## src/rtl/rs232_pkg.sv

```systemverilog
// -----------------------------------------------------------------------------
// rs232_pkg
// Shared definitions for the RS-232 port: register offsets inside the
// 4-address window, status bit positions, receiver tick counts and the
// TX/RX state encodings.
// No ports (package).
// -----------------------------------------------------------------------------
package rs232_pkg;

    // Register offsets within the 4-address window
    localparam logic [1:0] OFS_TX_DATA   = 2'd0;
    localparam logic [1:0] OFS_TX_STATUS = 2'd1;
    localparam logic [1:0] OFS_RX_DATA   = 2'd2;
    localparam logic [1:0] OFS_RX_STATUS = 2'd3;

    // TX status register bit positions
    localparam int TX_FULL_BIT  = 0;
    localparam int TX_EMPTY_BIT = 1;
    localparam int TX_BUSY_BIT  = 2;

    // RX status register bit positions
    localparam int RX_AVAIL_BIT   = 0;
    localparam int RX_OVERRUN_BIT = 1;
    localparam int RX_FRAMING_BIT = 2;

    // Receiver runs at 8 ticks per bit: the start bit is re-checked at its
    // middle (4 ticks after the falling edge), then every bit 8 ticks apart.
    localparam logic [2:0] RX_CONFIRM_CNT = 3'd3;
    localparam logic [2:0] RX_BIT_CNT     = 3'd7;
    localparam logic [2:0] LAST_DATA_BIT  = 3'd7;

    typedef enum logic [1:0] {
        TX_IDLE  = 2'd0,
        TX_START = 2'd1,
        TX_DATA  = 2'd2,
        TX_STOP  = 2'd3
    } tx_state_t;

    typedef enum logic [1:0] {
        RX_IDLE  = 2'd0,
        RX_START = 2'd1,
        RX_DATA  = 2'd2,
        RX_STOP  = 2'd3
    } rx_state_t;

endpackage

```

## src/rtl/sync_fifo.sv

```systemverilog
// -----------------------------------------------------------------------------
// sync_fifo
// Single-clock FIFO with first-word-fall-through head output.
// Ports:
//   clk, reset        clock and synchronous active-high reset (empties FIFO)
//   push, push_data   write request and data; dropped when full unless a pop
//                     happens in the same cycle
//   pop               remove head entry; ignored when empty
//   head              current head entry (undefined content when empty)
//   empty, full       occupancy flags
// -----------------------------------------------------------------------------
module sync_fifo #(
    parameter int WIDTH = 8,
    parameter int DEPTH = 4
) (
    input  logic             clk,
    input  logic             reset,
    input  logic             push,
    input  logic [WIDTH-1:0] push_data,
    input  logic             pop,
    output logic [WIDTH-1:0] head,
    output logic             empty,
    output logic             full
);

    localparam int AW = (DEPTH > 1) ? $clog2(DEPTH) : 1;
    localparam int CW = $clog2(DEPTH + 1);

    logic [WIDTH-1:0] mem [DEPTH];
    logic [AW-1:0]    wr_ptr;
    logic [AW-1:0]    rd_ptr;
    logic [CW-1:0]    count;
    logic             do_push;
    logic             do_pop;

    function automatic logic [AW-1:0] next_ptr(input logic [AW-1:0] p);
        return (p == AW'(DEPTH - 1)) ? '0 : p + AW'(1);
    endfunction

    assign empty   = (count == '0);
    assign full    = (count == CW'(DEPTH));
    assign do_pop  = pop && !empty;
    // A full FIFO that is popped this cycle frees the slot being written.
    assign do_push = push && (!full || do_pop);
    assign head    = mem[rd_ptr];

    always_ff @(posedge clk) begin
        if (reset) begin
            wr_ptr <= '0;
            rd_ptr <= '0;
            count  <= '0;
        end else begin
            if (do_push) wr_ptr <= next_ptr(wr_ptr);
            if (do_pop)  rd_ptr <= next_ptr(rd_ptr);
            case ({do_push, do_pop})
                2'b10:   count <= count + CW'(1);
                2'b01:   count <= count - CW'(1);
                default: count <= count;
            endcase
        end
    end

    // Storage needs no reset; validity is tracked by the pointers.
    always_ff @(posedge clk) begin
        if (do_push) mem[wr_ptr] <= push_data;
    end

endmodule

```

## src/rtl/rs232_port.sv

```systemverilog
// -----------------------------------------------------------------------------
// rs232_port
// Memory-mapped 8N1 UART with TX and RX FIFOs in a 4-address window.
// Ports:
//   clk, reset            system clock, synchronous active-high reset
//   reset_complete        high from the first clock after reset releases
//   rs232_tx_clk_en       one-clock pulse per serial bit period
//   rs232_rx_clk_en       one-clock pulse at 8x the bit rate
//   rx_pin, tx_pin        serial input/output, idle high
//   outbus_addr/data/we   write bus (offset 0 queues a TX byte)
//   inbus_addr/data/re    combinational read bus (offset 2/3 reads have
//                         side effects when inbus_re is high)
// -----------------------------------------------------------------------------
module rs232_port #(
    parameter int DEVADDR    = 0,
    parameter int FIFO_DEPTH = 4
) (
    input  logic       clk,
    input  logic       reset,
    output logic       reset_complete,
    input  logic       rs232_tx_clk_en,
    input  logic       rs232_rx_clk_en,
    input  logic       rx_pin,
    output logic       tx_pin,
    input  logic [7:0] outbus_addr,
    input  logic [7:0] outbus_data,
    input  logic       outbus_we,
    input  logic [7:0] inbus_addr,
    output logic [7:0] inbus_data,
    input  logic       inbus_re
);
    import rs232_pkg::*;

    localparam logic [7:0] BASE = 8'(DEVADDR);

    logic       out_hit, in_hit;
    logic       tx_push, tx_pop, tx_empty, tx_full, tx_busy;
    logic [7:0] tx_head;
    logic       rx_push, rx_pop, rx_empty, rx_full, rx_status_read;
    logic [7:0] rx_head;

    tx_state_t  tx_state, tx_state_next;
    logic [7:0] tx_shift, tx_shift_next;
    logic [2:0] tx_cnt, tx_cnt_next;
    logic       tx_pin_next;

    logic [1:0] rx_sync;
    logic       rx_bit;
    rx_state_t  rx_state, rx_state_next;
    logic [2:0] rx_tick_cnt, rx_tick_cnt_next;
    logic [2:0] rx_bit_cnt, rx_bit_cnt_next;
    logic [7:0] rx_shift, rx_shift_next;
    logic       rx_overflow, rx_frame_bad;
    logic       overrun, framing_err;

    assign out_hit        = (outbus_addr[7:2] == BASE[7:2]);
    assign in_hit         = (inbus_addr[7:2] == BASE[7:2]);
    assign tx_push        = outbus_we && out_hit && (outbus_addr[1:0] == OFS_TX_DATA);
    assign rx_pop         = inbus_re && in_hit && (inbus_addr[1:0] == OFS_RX_DATA);
    assign rx_status_read = inbus_re && in_hit && (inbus_addr[1:0] == OFS_RX_STATUS);
    assign tx_busy        = (tx_state != TX_IDLE);
    assign rx_bit         = rx_sync[1];

    sync_fifo #(.WIDTH(8), .DEPTH(FIFO_DEPTH)) u_tx_fifo (
        .clk(clk), .reset(reset), .push(tx_push), .push_data(outbus_data),
        .pop(tx_pop), .head(tx_head), .empty(tx_empty), .full(tx_full)
    );

    sync_fifo #(.WIDTH(8), .DEPTH(FIFO_DEPTH)) u_rx_fifo (
        .clk(clk), .reset(reset), .push(rx_push), .push_data(rx_shift_next),
        .pop(rx_pop), .head(rx_head), .empty(rx_empty), .full(rx_full)
    );

    // Transmitter: STOP behaves like IDLE when deciding whether to chain the
    // next queued byte straight into a new start bit.
    always_comb begin
        tx_state_next = tx_state;
        tx_shift_next = tx_shift;
        tx_cnt_next   = tx_cnt;
        tx_pin_next   = tx_pin;
        tx_pop        = 1'b0;
        if (rs232_tx_clk_en) begin
            case (tx_state)
                TX_IDLE, TX_STOP: begin
                    if (!tx_empty) begin
                        tx_pop        = 1'b1;
                        tx_shift_next = tx_head;
                        tx_pin_next   = 1'b0;
                        tx_state_next = TX_START;
                    end else begin
                        tx_pin_next   = 1'b1;
                        tx_state_next = TX_IDLE;
                    end
                end
                TX_START: begin
                    tx_pin_next   = tx_shift[0];
                    tx_shift_next = {1'b0, tx_shift[7:1]};
                    tx_cnt_next   = '0;
                    tx_state_next = TX_DATA;
                end
                TX_DATA: begin
                    if (tx_cnt == LAST_DATA_BIT) begin
                        tx_pin_next   = 1'b1;
                        tx_state_next = TX_STOP;
                    end else begin
                        tx_pin_next   = tx_shift[0];
                        tx_shift_next = {1'b0, tx_shift[7:1]};
                        tx_cnt_next   = tx_cnt + 3'd1;
                    end
                end
                default: tx_state_next = TX_IDLE;
            endcase
        end
    end

    // Receiver: tick counter paces the mid-bit sampling points; the byte is
    // only handed to the FIFO once a valid stop bit has been seen.
    always_comb begin
        rx_state_next    = rx_state;
        rx_tick_cnt_next = rx_tick_cnt;
        rx_bit_cnt_next  = rx_bit_cnt;
        rx_shift_next    = rx_shift;
        rx_push          = 1'b0;
        rx_overflow      = 1'b0;
        rx_frame_bad     = 1'b0;
        if (rs232_rx_clk_en) begin
            case (rx_state)
                RX_IDLE: begin
                    if (!rx_bit) begin
                        rx_tick_cnt_next = '0;
                        rx_state_next    = RX_START;
                    end
                end
                RX_START: begin
                    if (rx_tick_cnt == RX_CONFIRM_CNT) begin
                        rx_tick_cnt_next = '0;
                        rx_bit_cnt_next  = '0;
                        rx_state_next    = rx_bit ? RX_IDLE : RX_DATA;
                    end else begin
                        rx_tick_cnt_next = rx_tick_cnt + 3'd1;
                    end
                end
                RX_DATA: begin
                    if (rx_tick_cnt == RX_BIT_CNT) begin
                        rx_shift_next    = {rx_bit, rx_shift[7:1]};
                        rx_tick_cnt_next = '0;
                        rx_bit_cnt_next  = rx_bit_cnt + 3'd1;
                        if (rx_bit_cnt == LAST_DATA_BIT) rx_state_next = RX_STOP;
                    end else begin
                        rx_tick_cnt_next = rx_tick_cnt + 3'd1;
                    end
                end
                RX_STOP: begin
                    if (rx_tick_cnt == RX_BIT_CNT) begin
                        if (!rx_bit)                rx_frame_bad = 1'b1;
                        else if (rx_full && !rx_pop) rx_overflow  = 1'b1;
                        else                         rx_push      = 1'b1;
                        rx_state_next = RX_IDLE;
                    end else begin
                        rx_tick_cnt_next = rx_tick_cnt + 3'd1;
                    end
                end
                default: rx_state_next = RX_IDLE;
            endcase
        end
    end

    // State registers, synchroniser and sticky error flags. A new error in
    // the same cycle as a status read wins so the event is not lost.
    always_ff @(posedge clk) begin
        if (reset) begin
            reset_complete <= 1'b0;
            tx_state       <= TX_IDLE;
            tx_shift       <= '0;
            tx_cnt         <= '0;
            tx_pin         <= 1'b1;
            rx_sync        <= 2'b11;
            rx_state       <= RX_IDLE;
            rx_tick_cnt    <= '0;
            rx_bit_cnt     <= '0;
            rx_shift       <= '0;
            overrun        <= 1'b0;
            framing_err    <= 1'b0;
        end else begin
            reset_complete <= 1'b1;
            tx_state       <= tx_state_next;
            tx_shift       <= tx_shift_next;
            tx_cnt         <= tx_cnt_next;
            tx_pin         <= tx_pin_next;
            rx_sync        <= {rx_sync[0], rx_pin};
            rx_state       <= rx_state_next;
            rx_tick_cnt    <= rx_tick_cnt_next;
            rx_bit_cnt     <= rx_bit_cnt_next;
            rx_shift       <= rx_shift_next;
            if (rx_overflow)         overrun <= 1'b1;
            else if (rx_status_read) overrun <= 1'b0;
            if (rx_frame_bad)        framing_err <= 1'b1;
            else if (rx_status_read) framing_err <= 1'b0;
        end
    end

    // Combinational read mux; anything outside the window reads as zero.
    always_comb begin
        inbus_data = 8'h00;
        if (in_hit) begin
            case (inbus_addr[1:0])
                OFS_TX_STATUS: begin
                    inbus_data[TX_FULL_BIT]  = tx_full;
                    inbus_data[TX_EMPTY_BIT] = tx_empty;
                    inbus_data[TX_BUSY_BIT]  = tx_busy;
                end
                OFS_RX_DATA: inbus_data = rx_empty ? 8'h00 : rx_head;
                OFS_RX_STATUS: begin
                    inbus_data[RX_AVAIL_BIT]   = !rx_empty;
                    inbus_data[RX_OVERRUN_BIT] = overrun;
                    inbus_data[RX_FRAMING_BIT] = framing_err;
                end
                default: inbus_data = 8'h00;
            endcase
        end
    end

endmodule

```

## config.mk

```make
export PLATFORM = ihp-sg13g2
export DESIGN_NAME = rs232_port
export DESIGN_NICKNAME = d
export VERILOG_FILES = /design/src/rtl/rs232_pkg.sv /design/src/rtl/sync_fifo.sv /design/src/rtl/rs232_port.sv
export SDC_FILE = /design/constraint.sdc
export NUM_CORES = 1
export LEC_CHECK = 0
export BUFFER_PORTS_ARGS = -buffer_cell sg13g2_buf_2
export CORE_MARGIN = 22
export CORE_UTILIZATION = 50
export CTS_CLUSTER_SIZE = 4
export DETAILED_ROUTE_END_ITERATION = 10
export GPL_ROUTABILITY_DRIVEN = 0
export HOLD_SLACK_MARGIN = 0.1
export PLACE_DENSITY = 0.76
export SYNTH_ARGS = -nofsm -noshare
export SYNTH_HDL_FRONTEND = slang
export SYNTH_SLANG_ARGS = --single-unit
```

## constraint.sdc

```tcl
create_clock -name clk -period 1.45 [get_ports clk]
set_input_delay 0.3625 -clock clk [delete_from_list [all_inputs] [get_ports clk]]
set_output_delay 0.3625 -clock clk [all_outputs]
set_load 0.01 [all_outputs]
```

== Yosys cells after proc, flatten, opt, wreduce, memory -nomap -nowiden ==
Memory sizes are Yosys's and may differ from the RTL's. A register that Yosys moved wholly into a read port is not among the register bits.
Cells that the tools add are included.
Operators by class
  multiply operators: 0
  add/subtract/negate cells: 11
  bitwise operators: 0
  equal/unequal tests: 32
  mux-type cells: 68
  reductions and logical operators: 38
  div/mod/pow operators: 0
  magnitude comparators: 0
  shifts and indexed selects: 0
Operators with widths (count)
  8-bit 2-to-1 mux: 7
  2-bit 2-to-1 mux: 15
  1-bit 2-to-1 mux: 28
  2-bit equality test, second input constant: 12
  3-bit case mux with 2 select lines: 4
  8-bit case mux with 3 select lines: 1
  3-bit 2-to-1 mux: 7
  2-bit != test, second input constant: 9
  3-bit by 1-bit adder with 3-bit output, second input constant: 5
  3-bit equality test, second input constant: 5
  2-bit nonzero test: 7
  6-bit logical NOT: 2
  3-bit case mux with 4 select lines: 1
  2-bit by 1-bit equality test with 1-bit output, second input constant: 5
  1-bit logical AND: 10
  3-bit case mux with 3 select lines: 1
  3-bit AND reduction: 3
  2-bit by 1-bit adder with 2-bit output, second input constant: 4
  2-bit case mux with 4 select lines: 1
  2-bit logical NOT: 3
  3-bit logical NOT: 2
  2-bit case mux with 3 select lines: 1
  6-bit AND reduction: 1
  3-bit by 1-bit subtractor with 3-bit output, second input constant: 2
  other kinds (8): 13
Word-level totals
  bits in latches: 0
  memory bits (writable): 64
  memories kept: 2
  register bits: 49
  logic and storage cells: 169
  output and inout bits: 10
  input bits: 31
  memory bits (read-only): 0
Memory list
  u_rx_fifo.mem: words 4, width 8, rd ports 1, clocked after memory_dff 1, write ports 1, line sync_fifo.sv:29  | logic [WIDTH-1:0] mem [DEPTH];
  u_tx_fifo.mem: words 4, width 8, rd ports 1, clocked after memory_dff 1, write ports 1, line sync_fifo.sv:29

== Depth between registers and ports, before layout ==
Gate-level depths: netlist of run 1.
  word-level depth: 13
  depth in mapped cells: 8
  mapped depth without buffers: 5

== By module ==
A second synthesis of run 1 with hierarchy kept.
Unflattened totals
  cells, all modules: 503
  area total of the unflattened synthesis: 10530.6 um2
By module, submodules not included
  sync_fifo: sequential area each 2008.5 um2, cells each 129, area each 3356.6 um2, instances 2
  rs232_port: sequential area each 1714.6 um2, cells each 245, area each 3817.3 um2, instances 1

== Worst setup path before layout of run 1 ==
Ideal clock, no wire load.
  kind: input to register
  from: input rs232_rx_clk_en
  to: memory u_rx_fifo.mem[0][7]
  cell stages on the path: 7
  arrival: 1332 ps
  slack: -4 ps
  required time: 1328 ps
  setup time: 122 ps
  cells stage by stage: and4_2 -> nand4_1 -> a21o_1 -> buf_4 -> nor3_2 -> buf_8 -> mux2_1
Between the ends
  word-level cells in the longest chain between the ends: 4
  elaborated cells between the ends (all ways): 5
  classes of those cells: mux (4); reduce/logical (1)
Ends and longest elaborated chain
  from (decl): line rs232_port.sv:22  | input logic rs232_rx_clk_en,
  1-bit 2-to-1 mux: line rs232_port.sv:126  | if (rs232_rx_clk_en) begin
  1-bit logical AND: line sync_fifo.sv:44  | assign do_push = push && (!full || do_pop);
  1-bit 2-to-1 mux: line sync_fifo.sv:65  | if (do_push) mem[wr_ptr] <= push_data;
  1-bit 2-to-1 mux (not written as such): line sync_fifo.sv:65
  to (decl): line sync_fifo.sv:29
Parallel ways exist; a longest one is shown, timed or not.

==> run_summary.xml, run 1 <==
<?xml version="1.0" encoding="UTF-8"?>
<metrics>
  <group name="timing">
    <metric name="report.final.setup_viol" unit="">8</metric>
    <metric name="tightest_slew" unit="ns">0.312</metric>
    <metric name="maxSlewHeadroom" unit="">0.875</metric>
    <metric name="setup_repair_after_global_routing_missed_its_margin" unit="">true</metric>
    <metric name="clock-skew-final" unit="ns">0.00720</metric>
    <metric name="timing.final.hold_violations" unit="">0</metric>
    <metric name="final_critical_path_setup_slack" unit="ns">-0.0748</metric>
    <metric name="finalHoldWorstSlack" unit="ns">0.168</metric>
    <metric name="finalCriticalPeriod" unit="ns">1.52</metric>
    <metric name="tcrit_tclk_final" unit="">1.05</metric>
    <metric name="fanout_violations" unit="">1</metric>
    <metric name="maxClockFrequency" unit="MHz">656</metric>
    <metric name="drv_slew" unit="">0</metric>
  </group>
  <group name="floorplanning">
    <metric name="tapCellCount" unit="">0</metric>
    <metric name="pin_count" unit="">41</metric>
    <metric name="fp.dieW" unit="um">190</metric>
    <metric name="initial_core_util" unit="">0.509</metric>
    <metric name="core_region_area" unit="um2">21000</metric>
    <metric name="std_cell_rows" unit="">38</metric>
    <metric name="die_height" unit="um">190</metric>
    <metric name="total_die_area" unit="um2">36100</metric>
  </group>
  <group name="route">
    <metric name="avgRoutedWirePerCell" unit="um">24.5</metric>
    <metric name="drt_iter0_markers" unit="">229</metric>
    <metric name="vias" unit="">4280</metric>
    <metric name="drt.antenna.violating_nets" unit="">0</metric>
    <metric name="detail_route.vias_per_cell" unit="">5.71</metric>
    <metric name="route.detailed.drc" unit="">0</metric>
    <metric name="route.final.wire_length" unit="um">18300</metric>
    <metric name="dr.pass1.iters" unit="">4</metric>
  </group>
  <group name="synth">
    <metric name="netlist_instances" unit="">512</metric>
    <metric name="post_synth_instance_area" unit="um2">10700</metric>
    <metric name="synth_ff_type" unit="">dfrbpq_1</metric>
    <metric name="synth.area.top_cells" unit="">dfrbpq_1 (54%), mux2_1 (15%), mux4_1 (5.7%), nor2_1 (2.8%), a21oi_1 (2.2%)</metric>
    <metric name="ys_top_cells_by_count" unit="">dfrbpq_1 (117), mux2_1 (86), nor2_1 (41)</metric>
    <metric name="synth_seq_cells" unit="">117</metric>
    <metric name="yosysMostFrequentCell" unit="">dfrbpq_1</metric>
    <metric name="yosys_synthesis_warning_count" unit="">1</metric>
    <metric name="ys_seq_area_frac" unit="">0.537</metric>
    <metric name="largest_area_contributor_in_the_netlist" unit="">dfrbpq_1</metric>
    <metric name="synthDistinctLibCells" unit="">34</metric>
    <metric name="synthDominantCellAreaShare" unit="">0.537</metric>
    <metric name="synth.avg_cell_area" unit="um2">20.9</metric>
  </group>
  <group name="pwr">
    <metric name="pwr_density_cell" unit="nW/um2">667</metric>
    <metric name="seqPwrFrac" unit="">0.482</metric>
    <metric name="power.static_leakage" unit="nW">566</metric>
    <metric name="power_switching" unit="W">0.00139</metric>
    <metric name="total_power" unit="W">0.00913</metric>
    <metric name="power.share.clock" unit="">0.502</metric>
    <metric name="cell_internal_pwr" unit="W">0.00773</metric>
    <metric name="worst_vdd_rail_ir_drop" unit="mV">7.75</metric>
    <metric name="power_frac_comb" unit="">0.017</metric>
    <metric name="sw_frac_of_total" unit="">0.153</metric>
  </group>
  <group name="place">
    <metric name="hpwlAfterDp" unit="um">13000</metric>
    <metric name="post-place-ws" unit="ns">-0.116</metric>
    <metric name="detailed_place.area" unit="um2">12000</metric>
    <metric name="place.port_buffers" unit="">40</metric>
  </group>
  <group name="final_layout">
    <metric name="layout-drive-gt1-share" unit="">0.171</metric>
    <metric name="layout.nets" unit="">771</metric>
    <metric name="synthToLayoutAreaGrowth" unit="%">28.2</metric>
    <metric name="nFillCells" unit="">918</metric>
    <metric name="finalInstanceArea" unit="um2">13700</metric>
    <metric name="seqCellArea" unit="um2">5740</metric>
    <metric name="antennaDiodeCount" unit="">0</metric>
    <metric name="final_core_util" unit="">0.653</metric>
    <metric name="multi_input_area" unit="um2">4460</metric>
  </group>
  <group name="job">
    <metric name="max-cap-violations" unit="">0</metric>
  </group>
  <group name="worst_setup_path">
    <metric name="critPathRequiredTime" unit="ns">1.09</metric>
    <metric name="r2r_slack" unit="ns">0.13</metric>
    <metric name="timing.critical_path.buf_inv" unit="">1</metric>
    <metric name="worstReg2RegEnd" unit="">u_rx_fifo.mem[0][3]</metric>
    <metric name="worstSetupPathType" unit="">reg2out</metric>
    <metric name="worstPathArrival" unit="ns">1.16</metric>
    <metric name="timing.critical_path.to_type" unit="">output pin</metric>
    <metric name="cp_cell_sequence" unit="">mux4_1 &gt; nor2_2 &gt; nor2_1 &gt; a22oi_1 &gt; nor2_1 &gt; buf_2</metric>
    <metric name="r2r-start" unit="">rx_state[0]</metric>
    <metric name="critPathMostFrequentCell" unit="">nor2_1</metric>
    <metric name="reg2reg_depth" unit="">7</metric>
    <metric name="critical-path-slowest-cell" unit="">mux4_1</metric>
    <metric name="cp_max_fo" unit="">4</metric>
    <metric name="start_kind" unit="">flip-flop</metric>
    <metric name="cp_top_family" unit="">multiplexers</metric>
    <metric name="critPathMaxStageDelay" unit="ns">0.26</metric>
  </group>
  <group name="global_routing">
    <metric name="grt_pass1_vias" unit="">4523</metric>
    <metric name="largest_net_degree_at_the_start_of_global_routing" unit="">17</metric>
    <metric name="grt.total_usage" unit="">0.0707</metric>
    <metric name="antenna_found_initial" unit="">0</metric>
    <metric name="wire_length_of_the_first_global_routing_pass" unit="um">29600</metric>
    <metric name="remaining_global_route_overflow" unit="">0</metric>
  </group>
  <group name="clocking">
    <metric name="cts_max_path_bufs" unit="">3</metric>
    <metric name="total_number_of_clock_tree_sinks" unit="">117</metric>
    <metric name="clock_tree_from_tritoncts" unit="">built</metric>
    <metric name="number_of_buffers_inserted_during_clock_tree_synthesis" unit="">49</metric>
    <metric name="clock_tree.htree_level_count" unit="">5</metric>
    <metric name="clk_latency" unit="ns">0.36</metric>
    <metric name="holdBufCountCts" unit="">0</metric>
    <metric name="worst_setup_hold_path_clk_slew" unit="ns">0.02</metric>
    <metric name="cts-root-buf" unit="">buf_8</metric>
  </group>
  <group name="min_path">
    <metric name="hold_end" unit="">rx_sync[0]</metric>
    <metric name="timing.hold.worst.class" unit="">in2reg</metric>
    <metric name="holdCritStartpoint" unit="">rx_pin</metric>
    <metric name="whs_path_depth" unit="">2</metric>
  </group>
  <group name="outcome">
    <metric name="result_of_the_run" unit="">finished, violations left</metric>
    <metric name="violated_checks" unit="">fanout limit, setup timing</metric>
  </group>
</metrics>
-- through the flow --
step,TNS [ns],std cells
after detailed placement,-4.90,686
final,-0.538,749
after global routing,-1.06,749
after global placement,-3.52,686
after floorplan,0,628
after CTS,-0.564,748
-- sequential cells by signal, indices dropped and copies added (netlist names), 3 cells and up, named ones only --
register and cells:
u_tx_fifo.mem 32, rx_bit_cnt 3, u_rx_fifo.mem 32, rx_tick_cnt 3, rx_shift 8, tx_cnt 3, tx_shift 8, u_tx_fifo.count 3
u_rx_fifo.count 3
-- power groups by stage --
| stage | registers [W] | clock network, W | logic [W] |
|---|---|---|---|
| 6_report | 0.00439 | 0.00458 | 0.000155 |
| 5_1_grt | 0.00439 | 0.00478 | 0.000174 |
| 4_1_cts | 0.00439 | 0.00461 | 0.000147 |
| 3_5_place_dp | 0.00443 | 0 | 0.000146 |
| 3_3_place_gp | 0.00443 | 0 | 0.000141 |
| 2_1_floorplan | 0.00442 | 0 | 0.0000917 |
-- cells in the final DEF, fill, tap and decap left out, types with 21 or more instances in the layout --
cell	netlist	routed
tiehi	1	117
dfrbpq_1	117	113
mux2_1	86	86
buf_2	8	47
buf_1	28	43
nor2_1	41	40
buf_8	6	40
nand2_1	29	28
a21oi_1	26	26
inv_1	10	21
-- cells by family after synthesis --
group | after synthesis | synth area share
multiplexers | 102 | 0.203
buffers and inverters | 54 | 0.0469
flip-flops | 117 | 0.537
AO/OA/AOI/OAI | 56 | 0.0532
XOR/XNOR | 10 | 0.0136
other | 1 | 0.000680
AND/OR/NAND/NOR | 172 | 0.145
-- worst max-delay path by stage --
stage,to,depth (start not counted)
2_1_floorplan,u_rx_fifo.mem[0][7],8
3_3_place_gp,u_rx_fifo.mem[3][7],9
3_5_place_dp,u_rx_fifo.mem[3][5],9
4_1_cts,inbus_data[0],6
5_1_grt,inbus_data[1],5
6_report,inbus_data[0],6
-- metal layers --
metal | routed length (um) | global-route usage | vias to the layer above
Metal3 | 7120 | 0.103 | 84
Metal4 | 364 | 0.000374 | 0
Metal5 | 0 | 0 | -
Metal2 | 10900 | 0.190 | 1927
Metal1 | - | - | 2269
-- final cells by class --
| cell class | count | share of cell area |
|---|---|---|
| repair buffers | 105 | 0.0745 |
| clock inverters | 11 | 0.00437 |
| clock buffers | 49 | 0.110 |
| tie cells | 117 | 0.0620 |
| flip-flops and latches | 117 | 0.419 |
| inverters | 10 | 0.00398 |
| multi-input cells | 340 | 0.326 |
-- timing repair --
item,CTS,global route
endpoints found under the hold margin,0,0
setup buffers,3,1
gates resized for setup,6,10
endpoints found under the setup margin,8,18
pin swaps,2,2
gates cloned,0,0
Note: power is estimated with default switching activity, not from simulation.
==> run 2: changes to the inputs <==
--- a/config.mk
+++ b/config.mk
@@ -12,4 +12,5 @@
 export DETAILED_ROUTE_END_ITERATION = 10
 export GPL_ROUTABILITY_DRIVEN = 0
+export GPL_TIMING_DRIVEN = 1
 export HOLD_SLACK_MARGIN = 0.1
 export PLACE_DENSITY = 0.76
==> constraint.sdc (replaced) <==
create_clock -name clk -period 1.45 [get_ports clk]
set_input_delay 0.0725 -clock clk [delete_from_list [all_inputs] [get_ports clk]]
set_output_delay 0.0725 -clock clk [all_outputs]
set_load 0.01 [all_outputs]
==> run 2 against run 1 <==
- the run ends with fanout limit unresolved
- highest routed layer unchanged
- final cell count decreased by 1.1%
- clock skew fell by 0.0018 ns
- first-iteration DRC count decreased by 7.9%
- critical endpoint is now u_rx_fifo.mem[1][6]
- sequential power is essentially flat
- register-to-register slack lost 0.04 ns
==> run_summary.xml, run 2 (same netlist as run 1, synthesis figures left out) <==
<?xml version="1.0" encoding="UTF-8"?>
<metrics>
  <group name="clocking">
    <metric name="cts_max_path_bufs" unit="">3</metric>
    <metric name="worst_setup_hold_path_clk_slew" unit="ns">0.02</metric>
    <metric name="postCtsSetupRepairBufs" unit="">0</metric>
    <metric name="number_of_buffers_inserted_during_clock_tree_synthesis" unit="">49</metric>
    <metric name="total_number_of_clock_tree_sinks" unit="">117</metric>
    <metric name="clk_latency" unit="ns">0.36</metric>
    <metric name="clock_tree.htree_level_count" unit="">5</metric>
    <metric name="cts-root-buf" unit="">buf_8</metric>
    <metric name="clock_tree_from_tritoncts" unit="">built</metric>
  </group>
  <group name="outcome">
    <metric name="result_of_the_run" unit="">finished, violations left</metric>
    <metric name="violated_checks" unit="">fanout limit</metric>
  </group>
  <group name="route">
    <metric name="route.detailed.drc" unit="">0</metric>
    <metric name="detail_route.wirelength.metal2" unit="um">10400</metric>
    <metric name="avgRoutedWirePerCell" unit="um">24.0</metric>
    <metric name="vias" unit="">4196</metric>
    <metric name="detail_route.vias_per_cell" unit="">5.66</metric>
    <metric name="metal4_length" unit="um">533</metric>
    <metric name="routed-wl-metal3" unit="um">6900</metric>
    <metric name="dr.pass1.iters" unit="">4</metric>
    <metric name="drt.antenna.violating_nets" unit="">0</metric>
    <metric name="route.final.wire_length" unit="um">17800</metric>
    <metric name="drt_iter0_markers" unit="">211</metric>
  </group>
  <group name="final_layout">
    <metric name="nFillCells" unit="">936</metric>
    <metric name="multi_input_area" unit="um2">4450</metric>
    <metric name="synthToLayoutAreaGrowth" unit="%">27.5</metric>
    <metric name="largest_regs" unit="">u_rx_fifo.mem (32), u_tx_fifo.mem (32)</metric>
    <metric name="layout_commonest_cell" unit="">tiehi</metric>
    <metric name="layout.cells.most_common_list" unit="">tiehi (117), dfrbpq_1 (116), mux2_1 (86), buf_2 (46), nor2_1 (41)</metric>
    <metric name="layout-drive-gt1-share" unit="">0.150</metric>
    <metric name="final_core_util" unit="">0.650</metric>
    <metric name="seqCellArea" unit="um2">5730</metric>
    <metric name="layout.nets" unit="">763</metric>
    <metric name="antennaDiodeCount" unit="">0</metric>
  </group>
  <group name="floorplanning">
    <metric name="total_die_area" unit="um2">36100</metric>
    <metric name="die_height" unit="um">190</metric>
    <metric name="std_cell_rows" unit="">38</metric>
    <metric name="initial_core_util" unit="">0.509</metric>
    <metric name="fp.dieW" unit="um">190</metric>
    <metric name="tapCellCount" unit="">0</metric>
    <metric name="pin_count" unit="">41</metric>
    <metric name="core_region_area" unit="um2">21000</metric>
  </group>
  <group name="timing">
    <metric name="tightest_slew" unit="ns">0.265</metric>
    <metric name="maxSlewHeadroom" unit="">0.894</metric>
    <metric name="drv_slew" unit="">0</metric>
    <metric name="final_critical_path_setup_slack" unit="ns">0.0917</metric>
    <metric name="finalCriticalPeriod" unit="ns">1.36</metric>
    <metric name="report.final.setup_viol" unit="">0</metric>
    <metric name="fanout_violations" unit="">1</metric>
    <metric name="clock-skew-final" unit="ns">0.00545</metric>
    <metric name="timing.final.hold_violations" unit="">0</metric>
    <metric name="tcrit_tclk_final" unit="">0.937</metric>
    <metric name="maxClockFrequency" unit="MHz">736</metric>
  </group>
  <group name="place">
    <metric name="place.port_buffers" unit="">40</metric>
    <metric name="post-place-ws" unit="ns">0.0784</metric>
    <metric name="hpwlAfterDp" unit="um">12600</metric>
  </group>
  <group name="global_routing">
    <metric name="wire_length_of_the_first_global_routing_pass" unit="um">28700</metric>
    <metric name="largest_net_degree_at_the_start_of_global_routing" unit="">17</metric>
    <metric name="grt_pass1_vias" unit="">4327</metric>
    <metric name="remaining_global_route_overflow" unit="">0</metric>
    <metric name="antenna_found_initial" unit="">0</metric>
    <metric name="grt.total_usage" unit="">0.0687</metric>
  </group>
  <group name="pwr">
    <metric name="seqPwrFrac" unit="">0.481</metric>
    <metric name="power_switching" unit="W">0.00139</metric>
    <metric name="power.share.clock" unit="">0.500</metric>
    <metric name="worst_vdd_rail_ir_drop" unit="mV">13.5</metric>
    <metric name="pwr_density_cell" unit="nW/um2">671</metric>
    <metric name="sw_frac_of_total" unit="">0.152</metric>
    <metric name="power_frac_comb" unit="">0.019</metric>
    <metric name="power.static_leakage" unit="nW">567</metric>
    <metric name="cell_internal_pwr" unit="W">0.00775</metric>
  </group>
  <group name="worst_setup_path">
    <metric name="reg2reg_depth" unit="">6</metric>
    <metric name="worstSetupPathType" unit="">in2reg</metric>
    <metric name="critPathRequiredTime" unit="ns">1.69</metric>
    <metric name="cp_max_fo" unit="">8</metric>
    <metric name="worstPathArrival" unit="ns">1.59</metric>
    <metric name="timing.critical_path.to_type" unit="">flip-flop</metric>
    <metric name="start_kind" unit="">input port</metric>
    <metric name="r2r_slack" unit="ns">0.09</metric>
  </group>
  <group name="min_path">
    <metric name="timing.hold.worst.class" unit="">in2reg</metric>
    <metric name="whs_path_depth" unit="">6</metric>
  </group>
  <group name="job">
    <metric name="max-cap-violations" unit="">0</metric>
  </group>
</metrics>
-- run 2: changes by cell type in the layout (fill, tap and decap cells not counted), sizes merged --
cell         previous run  this run
buf                   154       130
dlygate4sd3             0        16
-- run 2: layout make-up --
cell class / count / area share
multi-input combinational: 340 / 0.327
timing repair buffer: 97 / 0.0712
clock inverter: 11 / 0.00440
clock buffer: 49 / 0.110
inverter: 10 / 0.00400
sequential: 117 / 0.421
tie: 117 / 0.0624
-- run 2: routing by layer --
layer | global-route usage | part of all wire
Metal2 | 0.187 | 0.58
Metal3 | 0.0972 | 0.39
Metal4 | 0.000623 | 0.030
Metal5 | 0 | 0
-- run 2: repair_timing --
action                                  in CTS  in global routing
endpoints found under the hold margin       53                  0
resized for setup                            0                  5
endpoints found under the setup margin       0                 33
hold buffers                                16                  0
-- run 2: through the flow --
step | area, um2 | setup TNS (ns) | std cells | total power, W | hold WS (ns)
6_report | 13600 | 0 | 741 | 0.00914 | 0.117
5_1_grt | 13600 | -0.0331 | 741 | 0.00935 | 0.128
4_1_cts | 13600 | 0 | 741 | 0.00916 | 0.100
3_5_place_dp | 11800 | 0 | 665 | 0.00457 | 0.246
3_3_place_gp | 11800 | 0 | 665 | 0.00457 | 0.242
2_1_floorplan | 11500 | 0 | 628 | 0.00452 | 0.159
-- run 2: final timing paths --
path | end | start
setup reg to reg | u_rx_fifo.mem[1][6] | rx_tick_cnt[1]
hold / removal | u_tx_fifo.wr_ptr[0] | outbus_we
setup / recovery | u_rx_fifo.mem[1][6] | rs232_rx_clk_en
hold reg to reg | rx_sync[1] | rx_sync[0]
-- run 2: worst max-delay path, stage by stage --
cell and delay (ns):
dlygate4sd3_1 0.35, buf_2 0.10, and4_2 0.22, nand4_1 0.18, a21o_1 0.22, nor3_2 0.09, buf_4 0.17, mux2_1 0.19
-- run 2: power groups by stage --
| stage | sequential, W | combinational [W] | clock [W] |
|---|---|---|---|
| floorplan | 0.00442 | 0.0000917 | 0 |
| global placement | 0.00443 | 0.000140 | 0 |
| detailed placement | 0.00443 | 0.000144 | 0 |
| CTS | 0.00439 | 0.000170 | 0.00460 |
| global route | 0.00439 | 0.000197 | 0.00476 |
| finish | 0.00439 | 0.000177 | 0.00457 |
==> run 3: changes to the inputs <==
- RECOVER_POWER: not set -> 50
==> run 3 against run 2 <==
- flip-flop and latch count unchanged
- combinational power about the same
- the run still ends with fanout limit unresolved
- wire length up 0.20%
- register-to-register slack about the same
- first-iteration DRC count down 6.6%
==> run_summary.xml, run 3 (same netlist as run 1, synthesis figures left out) <==
<?xml version="1.0" encoding="UTF-8"?>
<metrics>
  <group name="timing">
    <metric name="maxSlewHeadroom" unit="">0.891</metric>
    <metric name="report.final.setup_viol" unit="">0</metric>
    <metric name="timing.final.hold_violations" unit="">0</metric>
    <metric name="clock-skew-final" unit="ns">0.00512</metric>
    <metric name="tightest_slew" unit="ns">0.274</metric>
    <metric name="fanout_violations" unit="">1</metric>
    <metric name="finalHoldWorstSlack" unit="ns">0.130</metric>
    <metric name="setup-tns-final" unit="ns">0</metric>
    <metric name="maxClockFrequency" unit="MHz">735</metric>
    <metric name="tcrit_tclk_final" unit="">0.939</metric>
    <metric name="final_critical_path_setup_slack" unit="ns">0.0888</metric>
    <metric name="drv_slew" unit="">0</metric>
    <metric name="finalCriticalPeriod" unit="ns">1.36</metric>
  </group>
  <group name="final_layout">
    <metric name="layout-drive-gt1-share" unit="">0.140</metric>
    <metric name="synthToLayoutAreaGrowth" unit="%">27.3</metric>
    <metric name="layout.nets" unit="">763</metric>
    <metric name="layout.cells.most_common_list" unit="">tiehi (117), dfrbpq_1 (116), mux2_1 (86), buf_2 (42), nor2_1 (41)</metric>
    <metric name="largest_regs" unit="">u_rx_fifo.mem (32), u_tx_fifo.mem (32)</metric>
    <metric name="antennaDiodeCount" unit="">0</metric>
    <metric name="stdcell_count" unit="">741</metric>
    <metric name="layout_commonest_cell" unit="">tiehi</metric>
  </group>
  <group name="min_path">
    <metric name="timing.hold.worst.class" unit="">in2reg</metric>
    <metric name="hold_end" unit="">u_rx_fifo.wr_ptr[0]</metric>
    <metric name="whs_path_depth" unit="">6</metric>
    <metric name="holdCritStartpoint" unit="">inbus_addr[5]</metric>
  </group>
  <group name="clocking">
    <metric name="postCtsSetupRepairBufs" unit="">0</metric>
    <metric name="worst_setup_hold_path_clk_slew" unit="ns">0.02</metric>
    <metric name="clock_tree_from_tritoncts" unit="">built</metric>
    <metric name="number_of_buffers_inserted_during_clock_tree_synthesis" unit="">49</metric>
    <metric name="clk_latency" unit="ns">0.36</metric>
    <metric name="cts_max_path_bufs" unit="">3</metric>
    <metric name="total_number_of_clock_tree_sinks" unit="">117</metric>
    <metric name="cts-root-buf" unit="">buf_8</metric>
    <metric name="clock_tree.htree_level_count" unit="">5</metric>
  </group>
  <group name="job">
    <metric name="max-cap-violations" unit="">0</metric>
  </group>
  <group name="worst_setup_path">
    <metric name="critPathMaxStageDelay" unit="ns">0.35</metric>
    <metric name="r2r_slack" unit="ns">0.09</metric>
    <metric name="r2r-start" unit="">rx_tick_cnt[1]</metric>
    <metric name="critPathRequiredTime" unit="ns">1.69</metric>
    <metric name="cp_max_fo" unit="">8</metric>
    <metric name="start_kind" unit="">input port</metric>
    <metric name="critical-path-slowest-cell" unit="">dlygate4sd3_1</metric>
    <metric name="cp_cell_sequence" unit="">dlygate4sd3_1 &gt; buf_2 &gt; and4_1 &gt; nand4_1 &gt; a21o_1 &gt; nor3_2 &gt; buf_4 &gt; mux2_1</metric>
    <metric name="timing.critical_path.buf_inv" unit="">3</metric>
    <metric name="cp_top_family" unit="">buffers and inverters</metric>
    <metric name="worstReg2RegEnd" unit="">u_rx_fifo.mem[1][6]</metric>
    <metric name="reg2reg_depth" unit="">6</metric>
    <metric name="worstSetupPathType" unit="">in2reg</metric>
    <metric name="timing.critical_path.to_type" unit="">flip-flop</metric>
    <metric name="worstPathArrival" unit="ns">1.60</metric>
  </group>
  <group name="floorplanning">
    <metric name="initial_core_util" unit="">0.509</metric>
    <metric name="pin_count" unit="">41</metric>
    <metric name="tapCellCount" unit="">0</metric>
    <metric name="core_region_area" unit="um2">21000</metric>
    <metric name="std_cell_rows" unit="">38</metric>
    <metric name="total_die_area" unit="um2">36100</metric>
    <metric name="fp.dieW" unit="um">190</metric>
    <metric name="die_height" unit="um">190</metric>
  </group>
  <group name="global_routing">
    <metric name="remaining_global_route_overflow" unit="">0</metric>
    <metric name="grt_pass1_vias" unit="">4327</metric>
    <metric name="antenna_found_initial" unit="">0</metric>
    <metric name="largest_net_degree_at_the_start_of_global_routing" unit="">17</metric>
    <metric name="wire_length_of_the_first_global_routing_pass" unit="um">28700</metric>
    <metric name="grt.total_usage" unit="">0.0687</metric>
  </group>
  <group name="pwr">
    <metric name="power.static_leakage" unit="nW">568</metric>
    <metric name="total_power" unit="W">0.00914</metric>
    <metric name="worst_vdd_rail_ir_drop" unit="mV">13.5</metric>
    <metric name="pwr_density_cell" unit="nW/um2">672</metric>
  </group>
  <group name="place">
    <metric name="hpwlAfterDp" unit="um">12600</metric>
    <metric name="post-place-ws" unit="ns">0.0784</metric>
    <metric name="place.port_buffers" unit="">40</metric>
    <metric name="dp.cells" unit="">665</metric>
  </group>
  <group name="route">
    <metric name="detail_route.vias_per_cell" unit="">5.65</metric>
    <metric name="metal4_length" unit="um">417</metric>
    <metric name="avgRoutedWirePerCell" unit="um">24.1</metric>
    <metric name="drt_iter0_markers" unit="">197</metric>
    <metric name="dr.pass1.iters" unit="">4</metric>
    <metric name="route.detailed.drc" unit="">0</metric>
    <metric name="route.final.wire_length" unit="um">17800</metric>
    <metric name="drt.antenna.violating_nets" unit="">0</metric>
    <metric name="detail_route.wirelength.metal2" unit="um">10500</metric>
    <metric name="vias" unit="">4187</metric>
    <metric name="routed-wl-metal3" unit="um">6910</metric>
  </group>
  <group name="outcome">
    <metric name="violated_checks" unit="">fanout limit</metric>
    <metric name="result_of_the_run" unit="">finished, violations left</metric>
  </group>
</metrics>
## run 3: worst max-delay path by stage
stage,startpoint,end,slack (ns),cells after the start
after floorplan,rx_tick_cnt[1],u_rx_fifo.mem[0][7],0.11,8
after global placement,rx_tick_cnt[0],u_rx_fifo.mem[2][6],0.10,6
after detailed placement,rx_tick_cnt[0],u_rx_fifo.mem[2][3],0.08,6
after CTS,u_rx_fifo.count[0],inbus_data[4],0.01,5
after global routing,u_rx_fifo.count[0],inbus_data[6],-0.02,5
final,rs232_rx_clk_en,u_rx_fifo.mem[1][6],0.09,8
## run 3: power breakdown
group	internal (W)	switching, W
combinational	0.0000759	0.000100
sequential	0.00439	0.00000556
clock	0.00328	0.00128
total	0.00775	0.00139
## run 3: per-stage QoR
step / instance area [um2] / util
after global placement: 11800 / 0.562
after global routing: 13600 / 0.649
final: 13600 / 0.649
after detailed placement: 11800 / 0.562
after CTS: 13600 / 0.649
after floorplan: 11500 / -
## run 3: metal layers
layer,GRT usage,part of all wire,up-vias
Metal5,0,0,-
Metal2,0.187,0.59,1846
Metal1,-,-,2254
Metal3,0.0972,0.39,87
Metal4,0.000623,0.023,0
## run 3: area by class of cell
cell class / instances / area [um2]
multi-input combinational: 340 / 4440
clock inverter: 11 / 59.9
inverter: 10 / 54.4
clock buffer: 49 / 1500
tie: 117 / 849
fill: 939 / 7360
timing repair buffer: 97 / 954
sequential: 117 / 5730
## run 3: worst register-to-register path, stage by stage (launching register included)
cell,delay (ns)
dfrbpq_1,0.18
and4_1,0.20
nand4_1,0.19
a21o_1,0.22
nor3_2,0.09
buf_4,0.17
mux2_1,0.19
## run 3: timing repair
| item | 4_1_cts | 5_1_grt |
|---|---|---|
| endpoints found under the hold margin | 53 | 0 |
| endpoints found under the setup margin | 0 | 33 |
| hold buffers | 16 | 0 |
| resized for setup | 0 | 5 |
